**src/rtl/kl_pipe_pkg.sv**
```systemverilog
`default_nettype none
// ============================================================================
//  Module      : kl_pipe_pkg
//  Description : Shared types and constants for the Kaiserlake 5-stage
//                pipeline hazard/forwarding control.
//  Revision    : 1.0  initial release
// ============================================================================
package kl_pipe_pkg;

    // Hazard sequencer states; MEMWAIT remembers the interrupted state separately
    typedef enum logic [1:0] {
        HZ_RUN     = 2'd0,
        HZ_LDSTALL = 2'd1,
        HZ_MEMWAIT = 2'd2,
        HZ_BRFLUSH = 2'd3
    } hz_state_e;

    // Pipeline stage indices (S0 decode .. S4 register write)
    localparam int S_DECODE  = 0;
    localparam int S_READREG = 1;
    localparam int S_EXEC    = 2;
    localparam int S_MEMACC  = 3;
    localparam int S_REGWRT  = 4;

    // Larger of two integers, used to size the shared down-counter
    function automatic int hz_max(input int a, input int b);
        return (a > b) ? a : b;
    endfunction

endpackage
`default_nettype wire

```
**src/rtl/pipeline_fwd_mux.sv**
```systemverilog
`default_nettype none
// ============================================================================
//  Module      : pipeline_fwd_mux
//  Description : Priority operand select for one source register: youngest
//                forwarding tap first, then writeback, else register file.
//  Revision    : 1.0  initial release
// ============================================================================
module pipeline_fwd_mux #(
    parameter int DATA_W     = 16,
    parameter int REG_W      = 3,
    parameter int FWD_STAGES = 2
) (
    input  logic [REG_W-1:0]             i_src_num,
    input  logic                         i_src_used,
    input  logic [DATA_W-1:0]            i_rf_data,
    input  logic [FWD_STAGES*REG_W-1:0]  i_fwd_num,
    input  logic [FWD_STAGES-1:0]        i_fwd_write,
    input  logic [FWD_STAGES*DATA_W-1:0] i_fwd_data,
    input  logic [REG_W-1:0]             i_wb_num,
    input  logic                         i_wb_write,
    input  logic [DATA_W-1:0]            i_wb_data,
    output logic [DATA_W-1:0]            o_op_data
);

    logic [DATA_W-1:0] w_sel;

    // Oldest source applied first so younger matches overwrite it; tap 0 wins last
    always_comb begin
        w_sel = i_rf_data;
        if (i_src_used) begin
            if (i_wb_write && (i_wb_num == i_src_num))
                w_sel = i_wb_data;
            for (int t = FWD_STAGES - 1; t >= 0; t--) begin
                if (i_fwd_write[t] && (i_fwd_num[t*REG_W +: REG_W] == i_src_num))
                    w_sel = i_fwd_data[t*DATA_W +: DATA_W];
            end
        end
    end

    assign o_op_data = w_sel;

endmodule
`default_nettype wire

```
**src/rtl/pipeline_hazard_unit.sv**
```systemverilog
`default_nettype none
// ============================================================================
//  Module      : pipeline_hazard_unit
//  Description : Hazard/forwarding controller: operand forwarding, load-use
//                stalls, branch squash bubbles, memory wait-states and
//                saturating stall/flush statistics.
//  Revision    : 1.0  initial release
// ============================================================================
module pipeline_hazard_unit
    import kl_pipe_pkg::*;
#(
    parameter int DATA_W     = 16,
    parameter int REG_W      = 3,
    parameter int NUM_SRC    = 3,
    parameter int FWD_STAGES = 2,
    parameter int NSTAGE     = 5,
    parameter int LD_LAT     = 2,
    parameter int BR_BUBBLES = 2,
    parameter int CNT_W      = 16
) (
    input  logic                         clk,
    input  logic                         rst,
    input  logic [NUM_SRC*REG_W-1:0]     src_num,
    input  logic [NUM_SRC-1:0]           src_used,
    input  logic [NUM_SRC*DATA_W-1:0]    rf_data,
    input  logic [FWD_STAGES*REG_W-1:0]  fwd_num,
    input  logic [FWD_STAGES-1:0]        fwd_write,
    input  logic [FWD_STAGES*DATA_W-1:0] fwd_data,
    input  logic [REG_W-1:0]             wb_num,
    input  logic                         wb_write,
    input  logic [DATA_W-1:0]            wb_data,
    input  logic                         ld_pending,
    input  logic [REG_W-1:0]             ld_num,
    input  logic                         branch_taken,
    input  logic                         mem_busy,
    output logic [NUM_SRC*DATA_W-1:0]    op_data,
    output logic                         update_s1,
    output logic [NSTAGE-2:0]            flush,
    output logic [NSTAGE-2:0]            hold,
    output logic [CNT_W-1:0]             stall_cnt,
    output logic [CNT_W-1:0]             flush_cnt
);

    localparam int C_CNT_MAX = hz_max(LD_LAT, BR_BUBBLES);
    localparam int C_CW      = $clog2(C_CNT_MAX + 1);
    // flush/hold bit i controls stage S(i+1)
    localparam int C_FB_S1   = S_READREG - 1;
    localparam int C_FB_S2   = S_EXEC - 1;

    hz_state_e         r_state, r_saved;
    logic [C_CW-1:0]   r_cnt;
    logic [CNT_W-1:0]  r_stall_cnt, r_flush_cnt;

    hz_state_e         w_cur, w_nstate, w_nsaved;
    logic [C_CW-1:0]   w_ncnt;
    logic              w_update, w_br_evt, w_ld_hit;
    logic [NSTAGE-2:0] w_flush, w_hold;

    // One priority forwarding mux per source operand
    generate
        for (genvar s = 0; s < NUM_SRC; s++) begin : g_fwd
            pipeline_fwd_mux #(
                .DATA_W     (DATA_W),
                .REG_W      (REG_W),
                .FWD_STAGES (FWD_STAGES)
            ) u_mux (
                .i_src_num   (src_num[s*REG_W +: REG_W]),
                .i_src_used  (src_used[s]),
                .i_rf_data   (rf_data[s*DATA_W +: DATA_W]),
                .i_fwd_num   (fwd_num),
                .i_fwd_write (fwd_write),
                .i_fwd_data  (fwd_data),
                .i_wb_num    (wb_num),
                .i_wb_write  (wb_write),
                .i_wb_data   (wb_data),
                .o_op_data   (op_data[s*DATA_W +: DATA_W])
            );
        end
    endgenerate

    // Load-use hazard: the S2 load targets any register S1 actually reads
    always_comb begin
        w_ld_hit = 1'b0;
        for (int s = 0; s < NUM_SRC; s++) begin
            if (src_used[s] && (src_num[s*REG_W +: REG_W] == ld_num))
                w_ld_hit = 1'b1;
        end
        w_ld_hit = w_ld_hit & ld_pending;
    end

    // Once memory is ready, MEMWAIT behaves exactly like the interrupted state
    assign w_cur = (r_state == HZ_MEMWAIT) ? r_saved : r_state;

    // Control outputs and next-state, priority rst > mem_busy > branch > load-use
    always_comb begin
        w_update = 1'b1;
        w_flush  = '0;
        w_hold   = '0;
        w_nstate = w_cur;
        w_nsaved = r_saved;
        w_ncnt   = r_cnt;
        w_br_evt = 1'b0;
        if (rst) begin
            w_update = 1'b0;
            w_flush  = '1;
        end else if (mem_busy) begin
            w_update = 1'b0;
            w_hold   = '1;
            w_nstate = HZ_MEMWAIT;
            w_nsaved = w_cur;
        end else if (branch_taken) begin
            w_flush[C_FB_S1] = 1'b1;
            w_flush[C_FB_S2] = 1'b1;
            w_br_evt         = 1'b1;
            if (BR_BUBBLES > 0) begin
                w_nstate = HZ_BRFLUSH;
                w_ncnt   = C_CW'(BR_BUBBLES);
            end else begin
                w_nstate = HZ_RUN;
                w_ncnt   = '0;
            end
        end else begin
            case (w_cur)
                HZ_BRFLUSH: begin
                    w_flush[C_FB_S1] = 1'b1;
                    if (r_cnt <= C_CW'(1)) begin
                        w_nstate = HZ_RUN;
                        w_ncnt   = '0;
                    end else begin
                        w_ncnt   = r_cnt - C_CW'(1);
                    end
                end
                HZ_LDSTALL: begin
                    w_update         = 1'b0;
                    w_hold[C_FB_S1]  = 1'b1;
                    w_flush[C_FB_S2] = 1'b1;
                    if (r_cnt <= C_CW'(1)) begin
                        w_nstate = HZ_RUN;
                        w_ncnt   = '0;
                    end else begin
                        w_ncnt   = r_cnt - C_CW'(1);
                    end
                end
                default: begin
                    w_nstate = HZ_RUN;
                    if (w_ld_hit) begin
                        w_update         = 1'b0;
                        w_hold[C_FB_S1]  = 1'b1;
                        w_flush[C_FB_S2] = 1'b1;
                        if (LD_LAT > 1) begin
                            w_nstate = HZ_LDSTALL;
                            w_ncnt   = C_CW'(LD_LAT - 1);
                        end
                    end
                end
            endcase
        end
    end

    // State, down-counter and saturating statistics registers
    always_ff @(posedge clk) begin
        if (rst) begin
            r_state     <= HZ_RUN;
            r_saved     <= HZ_RUN;
            r_cnt       <= '0;
            r_stall_cnt <= '0;
            r_flush_cnt <= '0;
        end else begin
            r_state <= w_nstate;
            r_saved <= w_nsaved;
            r_cnt   <= w_ncnt;
            if (!w_update && (r_stall_cnt != '1))
                r_stall_cnt <= r_stall_cnt + CNT_W'(1);
            if (w_br_evt && (r_flush_cnt != '1))
                r_flush_cnt <= r_flush_cnt + CNT_W'(1);
        end
    end

    assign update_s1 = w_update;
    assign flush     = w_flush;
    assign hold      = w_hold;
    assign stall_cnt = r_stall_cnt;
    assign flush_cnt = r_flush_cnt;

endmodule
`default_nettype wire

```
**config.mk**
```make
export PLATFORM = ihp-sg13g2
export DESIGN_NAME = pipeline_hazard_unit
export DESIGN_NICKNAME = d
export VERILOG_FILES = /design/src/rtl/kl_pipe_pkg.sv /design/src/rtl/pipeline_fwd_mux.sv /design/src/rtl/pipeline_hazard_unit.sv
export SDC_FILE = /design/constraint.sdc
export NUM_CORES = 1
export LEC_CHECK = 0
export ABC_AREA = 1
export BUFFER_PORTS_ARGS = -buffer_cell sg13g2_buf_2
export CORE_UTILIZATION = 31
export DETAILED_ROUTE_END_ITERATION = 10
export MAX_ROUTING_LAYER = Metal4
export PLACE_DENSITY = 0.53
export SLEW_MARGIN = 5
export SYNTH_ARGS = -nofsm -noshare
export SYNTH_HDL_FRONTEND = slang
export SYNTH_SLANG_ARGS = --single-unit
```
**constraint.sdc**
```tcl
create_clock -name clk -period 1.9 [get_ports clk]
set_clock_uncertainty 0.1 [all_clocks]
set_input_delay 0 -clock clk [delete_from_list [all_inputs] [get_ports clk]]
set_output_delay 0 -clock clk [all_outputs]
set_load 0.02 [all_outputs]
```
==> results of run 1 <==
## state kept, by name, summed over array words and instances, names as in the netlist
name / cells
r_saved: 2
stall_cnt: 16
r_cnt: 2
r_state: 2
flush_cnt: 16
## worst register-to-register path, stage delays in order (launching register included)
cell	delay, ns
dfrbpq_1	0.22
nand2_2	0.09
nor3_2	0.13
nand4_1	0.18
nor3_2	0.11
nand4_1	0.15
nor3_2	0.10
nand3_1	0.13
nand2_2	0.14
inv_8	0.06
buf_1	0.11
nor2_2	0.06
nor2_1	0.04
## cell usage in the layout (no fill, tap or decap), drive strengths merged
cell type | netlist | routed
a21oi | 95 | 95
a22oi | 9 | 9
and2 | 1 | 1
buf | 57 | 322
dfrbpq | 38 | 38
dlygate4sd3 | 0 | 5
inv | 110 | 112
nand2 | 156 | 156
nand2b | 4 | 4
nand3 | 69 | 69
nand4 | 9 | 9
nor2 | 51 | 51
nor2b | 5 | 5
nor3 | 9 | 9
nor4 | 3 | 3
o21ai | 158 | 158
or2 | 1 | 1
tiehi | 1 | 38
xnor2 | 27 | 27
xor2 | 5 | 5
## metrics by stage
stage	power (mW)	worst slack, ns	utilization [%]	hold WS (ns)
6_report	2.44	0.169	42.9	0.0551
3_3_place_gp	1.88	0.197	41.6	0.0918
3_5_place_dp	1.88	0.103	41.6	0.0970
5_1_grt	2.57	0.00875	42.9	0.0798
4_1_cts	2.45	0.0838	42.8	0.0423
2_1_floorplan	1.55	0.0849	-	-0.00860
## logic make-up (layout without fill, tap and decap cells)
kind of cell / Yosys count / after routing
AND/OR/NAND/NOR: 308 / 308
AO/OA/AOI/OAI: 262 / 262
buffers and inverters: 167 / 439
flip-flops: 38 / 38
XOR/XNOR: 32 / 32
other: 1 / 38
## layer usage
layer | GRT usage [%] | part of all wire [%] | up-vias
Metal3 | 15.2 | 46 | 107
Metal1 | - | - | 3263
Metal4 | 0 | 2.9 | 0
Metal5 | - | 0 | -
Metal2 | 21.5 | 51 | 2837
## repair_timing
action	4_1_cts	5_1_grt
hold buffers	5	0
setup buffers	0	3
endpoints found under the setup margin	0	28
resized for setup	0	3
endpoints found under the hold margin	7	0
## path summary, 6_finish.rpt
kind | to | startpoint | slack [ns] | cells past startpoint
worst min register to register | r_saved[1]$_SDFFE_PP0P_ | r_saved[1]$_SDFFE_PP0P_ | 0.20 | 2
worst max register to register | flush_cnt[3]$_SDFFE_PP0P_ | flush_cnt[0]$_SDFFE_PP0P_ | 0.17 | 12
worst min-delay path | r_saved[1]$_SDFFE_PP0P_ | mem_busy | 0.06 | 4
worst max-delay path | flush_cnt[3]$_SDFFE_PP0P_ | flush_cnt[0]$_SDFFE_PP0P_ | 0.17 | 12
## area by class of cell
type / instances / area share (%)
Clock inverter: 2 / 0.0979
Inverter: 110 / 5.52
Tie cell: 38 / 2.48
Sequential cell: 38 / 16.7
Clock buffer: 9 / 1.91
Multi-Input combinational cell: 602 / 48.4
Timing Repair Buffer: 318 / 24.8
## power breakdown
group / internal, mW / switching [mW]
logic: 0.292 / 0.460
clock network: 0.350 / 0.212
registers: 1.11 / 0.0131
==> metrics, run 1 <==
status completed; leak pwr 948 nW; core area 25,900 sq um; Compound-Gate Fraction of Synth Area 28.8%; Mean Syn Cell Area 10.3 sq um; Worst-Skew Late Latency 0.17 ns; setup TNS 0 ns; Worst Path Required 1.86 ns; Crit-path slowest cell dfrbpq_1; Chip Width 199 um; Setup violations, final 0; fill count 1,797; Num CTS Buffers 9; Final Routed Wirelength 27,400 um; Fmax 578 MHz; worst min path class primary input to flop; H-Tree Depth 3; Mapped Cells 808; synth warn 1; WL Metal3 12,500 um; DIE HEIGHT 199 um; dominant cells by area after synthesis dfrbpq_1 22%, o21ai_1 17%, nand2_1 13%, a21oi_1 10%, nand3_1 7.5%; vias post-DR 6,207; CTS max path bufs 2; post-layout instance area 11,100 sq um; GPL Wtd Cong 0.774; CP top delay family simple AND/OR/NAND/NOR gates; WL per Instance 24.5 um; vias per cell 5.56; # port buffers 216; flops & latches, synth 38; Reg area 1860 sq um; Nets 1,245; cell taking the most area after synthesis dfrbpq_1; initial antenna violation count 0; crit path max fanout 7; most frequent cell after synthesis o21ai_1; IO Pins 217; Clock Sinks 38; Post-Synthesis Cell Area 8320 sq um; normalized max-slew margin 85.6%; Remaining Overflow, GRT 0; crit share post-route 91.1%; number of library cell types mapped by synthesis 27; antenna cells 0; Routed Antenna Nets 0; max-fanout violation count 0; clock transition at the registers of the reported paths 0.03 ns; cell repeated most along the worst path nor3_2; first-pass GRT wire length 41,400 um; mux cell area share after synthesis 0%; Max VDD drop 6520 uV; vias in the first global route 6,385; crit-path cells nand2_2 -> nor3_2 -> nand4_1 -> nor3_2 -> nand4_1 -> nor3_2 -> nand3_1 -> nand2_2 -> inv_8 -> buf_1 -> nor2_2 -> nor2_1; DR WL Metal4 805 um; xor-xnor portion of the synthesized cell area 5.59%; RSZ-0062 raised after global routing no; critical path class flop to flop; CTS root buf buf_8; initial core utilization 32.1%; CTS tree built; Simple-Gate Fraction of Synth Area 30.3%; Die Area 39,500 sq um; DPL Wire Length 23,200 um; overall global routing resource usage 12.5%; largest net degree at the start of global routing 9; share of cells above drive strength 1 22.5%; CP Launch Type flop; DRT Metal2 WL 14,100 um; Initial DRC Count 271; synth cell count leaders 158 x o21ai_1, 154 x nand2_1, 108 x inv_1, 95 x a21oi_1, 69 x nand3_1; drt first pass iters 4; FP Rows 42; placed instance count 1,099; number of remaining DRC errors 0; area taken by multi-input logic gates 5390 sq um; MaxCap Viol Count 0; Yosys top cell area share 22.4%; Slew @ Worst Pin 0.360 ns; tap cells 0; Synth Flop Type dfrbpq_1; Final Hold Violating Endpoints 0; PwrDens 220 nW/um^2; Slew Viols, Final 0; CP endpoint kind flop; P&R area growth vs syn 33.7%; Seq/Total Area, Yosys 22.4%; WP buf/inv 2; final std cells w/o fill 1,117; Critical Path Max Stage Delay 0.22 ns; largest family of logic cells by synthesized area simple AND/OR/NAND/NOR gates; area post-placement 10,800 sq um; Worst Path Arrival 1.69 ns; fin crit period 1.73 ns
Note: power is estimated with default switching activity, not from simulation.
==> run 2, diff against run 1 <==
==> constraint.sdc (replaced) <==
create_clock -name clk -period 1.9 [get_ports clk]
set_clock_uncertainty 0.1 [all_clocks]
set_input_delay 0.57 -clock clk [delete_from_list [all_inputs] [get_ports clk]]
set_output_delay 0.57 -clock clk [all_outputs]
set_load 0.02 [all_outputs]
==> metrics, run 2 (synthesis gave the netlist of run 1 again) <==
status finished, violations left; failing checks setup timing; DRT Metal2 WL 15,800 um (+12%); DR top layer Metal4; Initial DRC Count 252 (-7.0%); share of cells above drive strength 1 36.3% (+14 points); Slew Viols, Final 0 (unchanged); DPL Wire Length 24,200 um (+4.3%); Nets 1,333 (+7.1%); DIE HEIGHT 199 um (unchanged); max-fanout violation count 0 (unchanged); Reg2Reg Setup Slack 0.08 ns (-0.09 ns); Flop pwr share 41.7% (-4.4 points); Routed Antenna Nets 0 (unchanged); critical path class primary input to primary output; CTS Hold Buffers Added 0 (-5); r2r worst-path depth 13 (+1); Worst Setup SP src_num[8]; cell-internal power 1.94 mW (+11%); CTS max path bufs 2 (unchanged); Worst Hold Path Cells 2 (-2); drt first pass iters 4 (unchanged); Critical Path Max Stage Delay 0.19 ns (-0.03 ns); fin crit period 2.37 ns (+0.643 ns); Clock Sinks 38 (unchanged); Num CTS Buffers 9 (unchanged); cell repeated most along the worst path o21ai_1; worst reg2reg path endpoint stall_cnt[8]$_SDFFE_PP0P_; hold wc startpoint stall_cnt[15]$_SDFFE_PP0P_; CTS root buf buf_8; Combinational Power Share 37.2% (+6.4 points); largest net degree at the start of global routing 9 (unchanged); vias post-DR 6,324 (+1.9%); Hold Path End stall_cnt[15]$_SDFFE_PP0P_; MaxCap Viol Count 0 (unchanged); Crit-path slowest cell nand4_1; Final Hold Violating Endpoints 0 (unchanged); PwrDens 195 nW/um^2 (-11%); CP endpoint kind primary output; GPL Wtd Cong 0.791 (+2.2%); CTS tree built; FF-to-FF Start stall_cnt[0]$_SDFFE_PP0P_; FP Rows 42 (unchanged); Remaining Overflow, GRT 0 (unchanged); CP Launch Type primary input; WP buf/inv 5 (+3); Die Area 39,500 sq um (unchanged); Worst Path Arrival 1.70 ns (about the same); Chip Width 199 um (unchanged); vias in the first global route 6,386 (+0.016%); Max VDD drop 5050 uV (-23%); WL Metal3 11,700 um (-6.3%); most common cell after layout, fill and taps aside buf_2; number of remaining DRC errors 0 (unchanged); commonest non-fill, non-tap cells in the layout 219 x buf_2, 158 x o21ai_1, 105 x buf_1, 100 x nand2_1, 99 x inv_1; Clock power frac 21.1% (-2.0 points); clock transition at the registers of the reported paths 0.03 ns (about the same); Fmax 421 MHz (-27%); # port buffers 216 (unchanged); initial antenna violation count 0 (unchanged); DR WL Metal4 1030 um (+27%); P&R area growth vs syn 66.3%; total net switching power 0.753 mW (+9.8%); Worst-Skew Late Latency 0.17 ns (about the same); Final Routed Wirelength 28,600 um (+4.3%); antenna cells 0 (unchanged); Setup violations, final 51 (+51); core area 25,900 sq um (unchanged); crit-path cells buf_16 -> buf_1 -> nand2_2 -> nand4_1 -> buf_4 -> buf_8 -> nand2_2 -> o21ai_1 -> o21ai_1 -> nand3_1 -> o21ai_1 -> buf_2; Sw Ratio 27.9% (-0.16 points); crit path max fanout 7 (unchanged); overall global routing resource usage 12.9% (+0.47 points); leak pwr 852 nW (-10%); WL per Instance 23.7 um (-3.3%); vias per cell 5.25 (-5.6%); Slew @ Worst Pin 0.208 ns (-0.152 ns); first-pass GRT wire length 42,700 um (+3.2%); final worst setup slack -0.474 ns (-0.643 ns); Design Power 2.70 mW (+10%); setup TNS -20.22 ns (-20.22 ns); initial core utilization 32.1% (unchanged); crit share post-route 125% (+34 points); tap cells 0 (unchanged); Worst Path Required 1.23 ns (-0.63 ns); RSZ-0062 raised after global routing yes; normalized max-slew margin 91.7% (+6.1 points); H-Tree Depth 3 (unchanged); IO Pins 217 (unchanged); CP top delay family buffers and inverters; worst min path class flop to flop
-- run 2: power groups by stage --
| stage | combinational (mW) | sequential (mW) | clock (mW) |
|---|---|---|---|
| CTS | 0.968 | 1.12 | 0.586 |
| floorplan | 0.443 | 1.14 | 0 |
| finish | 1.00 | 1.12 | 0.568 |
| global placement | 0.858 | 1.13 | 0 |
| global route | 1.09 | 1.13 | 0.610 |
| detailed placement | 0.860 | 1.13 | 0 |
-- run 2: cell type report --
cell class                 count  area, sq um
multi-input combinational    602         5810
inverter                     110          680
clock inverter                 2         10.9
timing repair buffer         406         4980
clock buffer                   9          212
sequential                    38         1870
tie                           38          276
fill                        1603        12100
-- run 2: timing repair --
item | in CTS | in global routing
gates resized for setup | 123 | 58
setup buffers | 15 | 12
endpoints found under the hold margin | 0 | 0
pin swaps | 30 | 39
setup endpoints to repair | 64 | 77
-- run 2: worst reg2reg max path: stages, from the launching register on --
cell and delay, ns:
dfrbpq_2 0.19, nand2_2 0.06, nor3_2 0.12, nand4_1 0.21
nor3_2 0.15, nand4_1 0.11, buf_2 0.11, nor3_2 0.14
nand3_1 0.11, buf_4 0.12, buf_2 0.10, nand2_1 0.04
nand2_1 0.06, a21oi_1 0.08
-- run 2: metal layers --
| layer | track usage, % | up-vias |
|---|---|---|
| Metal2 | 23.7 | 2741 |
| Metal5 | - | - |
| Metal1 | - | 3446 |
| Metal4 | 0.505 | 0 |
| Metal3 | 14.3 | 137 |
-- run 2: per-stage QoR --
stage                     hold slack, ns  instances  worst slack, ns  utilization, %  area (sq um)
after global placement             0.193       1167           -0.471            46.6         12100
after CTS                          0.198       1193           -0.424            51.7         13400
final                              0.198       1205           -0.474            53.4         13800
after global routing               0.215       1205           -0.573            53.4         13800
after detailed placement           0.188       1168           -0.511            46.6         12100
after floorplan                    0.178        845           -0.134               -          8940
-- run 2: worst max path at each step --
stage	endpoint	slack [ns]	cells past startpoint
after CTS	op_data[44]	-0.42	12
after global routing	op_data[5]	-0.57	13
after floorplan	op_data[43]	-0.13	8
after detailed placement	op_data[40]	-0.51	12
final	op_data[35]	-0.47	12
after global placement	op_data[40]	-0.47	12
==> run 3, diff against run 2 <==
Settings changed: REMOVE_ABC_BUFFERS set to 1.
==> metrics, run 3 (synthesis gave the netlist of run 1 again) <==
vias in the first global route 6,571 (+2.9%); worst reg2reg path endpoint stall_cnt[10]$_SDFFE_PP0P_; fin crit period 2.38 ns (+0.00226 ns); Clock Sinks 38 (unchanged); MaxCap Viol Count 0 (unchanged); dpl ws -0.625 ns (-0.114 ns); Initial DRC Count 345 (+37%); Worst-Skew Late Latency 0.17 ns (about the same); Remaining Overflow, GRT 0 (unchanged); crit share post-route 125% (about the same); DPL Wire Length 23,400 um (-3.5%); PwrDens 195 nW/um^2 (-0.18%); Chip Width 199 um (unchanged); leak pwr 848 nW (-0.42%); hold wc startpoint stall_cnt[15]$_SDFFE_PP0P_; WP buf/inv 7 (+2); Final Hold Violating Endpoints 0 (unchanged); overall global routing resource usage 13.0% (+0.051 points); CTS max path bufs 2 (unchanged); Nets 1,340 (+0.53%); worst min path class flop to flop; RSZ-0062 raised after global routing yes; placed instance count 1,161 (-0.60%); normalized max-slew margin 90.4% (-1.3 points); vias per cell 5.30 (+0.90%); share of cells above drive strength 1 35.6% (-0.62 points); critical path class primary input to primary output; final worst setup slack -0.476 ns (-0.00226 ns); Worst Path Arrival 1.71 ns (about the same); Slew @ Worst Pin 0.240 ns (+0.0321 ns); final std cells w/o fill 1,212 (+0.58%); Max VDD drop 5080 uV (+0.60%); FP Rows 42 (unchanged); crit path max fanout 8 (+1); GPL Wtd Cong 0.709 (-10%); drt first pass iters 4 (unchanged); CTS tree built; CP endpoint kind primary output; core area 25,900 sq um (unchanged); FF-to-FF Start stall_cnt[1]$_SDFFE_PP0P_; Reg2Reg Setup Slack 0.17 ns (+0.09 ns); Routed Antenna Nets 0 (unchanged); Setup violations, final 57 (+12%); Worst Path Required 1.23 ns (about the same); CTS Hold Buffers Added 0 (unchanged); initial antenna violation count 0 (unchanged); WL per Instance 23.5 um (-0.86%); crit-path cells buf_16 -> buf_1 -> xnor2_1 -> nand4_1 -> buf_4 -> buf_16 -> buf_16 -> buf_8 -> o21ai_1 -> o21ai_1 -> nand3_1 -> o21ai_1 -> buf_2; initial core utilization 32.1% (unchanged); P&R area growth vs syn 66.5% (about the same); max-fanout violation count 0 (unchanged); IO Pins 217 (unchanged); status finished, violations left; first-pass GRT wire length 42,900 um (+0.61%); Sw Ratio 27.7% (-0.25 points); total net switching power 0.745 mW (-0.98%); CTS root buf buf_8; Slew Viols, Final 0 (unchanged); CP Launch Type primary input; number of remaining DRC errors 0 (unchanged); vias post-DR 6,418 (+1.5%); commonest non-fill, non-tap cells in the layout 229 x buf_2, 158 x o21ai_1, 117 x nand2_1, 103 x buf_1, 97 x inv_1; Final Routed Wirelength 28,500 um (-0.29%); H-Tree Depth 3 (unchanged); r2r worst-path depth 13 (unchanged); DIE HEIGHT 199 um (unchanged); antenna cells 0 (unchanged); Die Area 39,500 sq um (unchanged); # port buffers 216 (unchanged); tap cells 0 (unchanged); Combinational Power Share 37.3% (about the same); Num CTS Buffers 9 (unchanged); Critical Path Max Stage Delay 0.15 ns (-0.04 ns); most common cell after layout, fill and taps aside buf_2; Hold Path End stall_cnt[15]$_SDFFE_PP0P_; largest net degree at the start of global routing 9 (unchanged); Fmax 421 MHz (about the same); CP top delay family buffers and inverters; cell-internal power 1.95 mW (+0.26%); Worst Hold Path Cells 2 (unchanged); Crit-path slowest cell nand4_1; failing checks setup timing; Clock power frac 20.9% (-0.2 points); Flop pwr share 41.8% (about the same); clock transition at the registers of the reported paths 0.03 ns (about the same)
-- run 3: worst max path at each step --
stage	startpoint	endpoint	cells after the start
after floorplan	src_num[6]	op_data[32]	8
after global placement	wb_num[0]	op_data[13]	12
after detailed placement	src_num[1]	op_data[15]	12
after CTS	wb_num[0]	op_data[35]	12
after global routing	wb_num[0]	op_data[34]	13
final	src_num[6]	op_data[33]	13
-- run 3: tightest hold or removal path, cell delays in order, from the launching register on --
cell and delay [ns]:
dfrbpq_1 0.18, a21oi_1 0.05, nor2_1 0.03
-- run 3: area by class of cell --
class	instances	area (sq um)
Sequential cell	38	1870
Inverter	110	659
Tie cell	38	276
Timing Repair Buffer	413	5070
Fill cell	1624	12100
Clock inverter	2	10.9
Clock buffer	9	212
Multi-Input combinational cell	602	5740
-- run 3: power groups by stage --
| stage | Clock [mW] | Sequential, mW | Combinational (mW) |
|---|---|---|---|
| after global placement | 0 | 1.13 | 0.823 |
| after detailed placement | 0 | 1.13 | 0.824 |
| after floorplan | 0 | 1.14 | 0.385 |
| after CTS | 0.578 | 1.12 | 0.930 |
| final | 0.563 | 1.13 | 1.00 |
| after global routing | 0.611 | 1.13 | 1.10 |
-- run 3: what timing repair did --
action                     4_1_cts  5_1_grt
setup endpoints to repair       66       81
gates resized for setup        114       98
pin swaps                       39       74
setup buffers                   31       20
-- run 3: metal layers --
metal	share of wire, %	vias up	wire length (um)	GRT usage [%]
Metal1	-	3465	-	-
Metal2	54	2856	15300	23.5
Metal3	44	97	12400	14.9
Metal4	2.8	0	801	0
Metal5	0	-	0	-
-- run 3: per-stage QoR --
stage / utilization, % / hold WS [ns] / total power [mW] / instance area, sq um / setup TNS, ns
2_1_floorplan: - / 0.178 / 1.53 / 8120 / -60.70
3_3_place_gp: 45.3 / 0.189 / 1.96 / 11700 / -27.19
3_5_place_dp: 45.3 / 0.194 / 1.96 / 11700 / -28.19
4_1_cts: 50.5 / 0.202 / 2.63 / 13100 / -20.60
5_1_grt: 53.4 / 0.215 / 2.83 / 13800 / -26.34
6_report: 53.4 / 0.195 / 2.69 / 13800 / -20.71
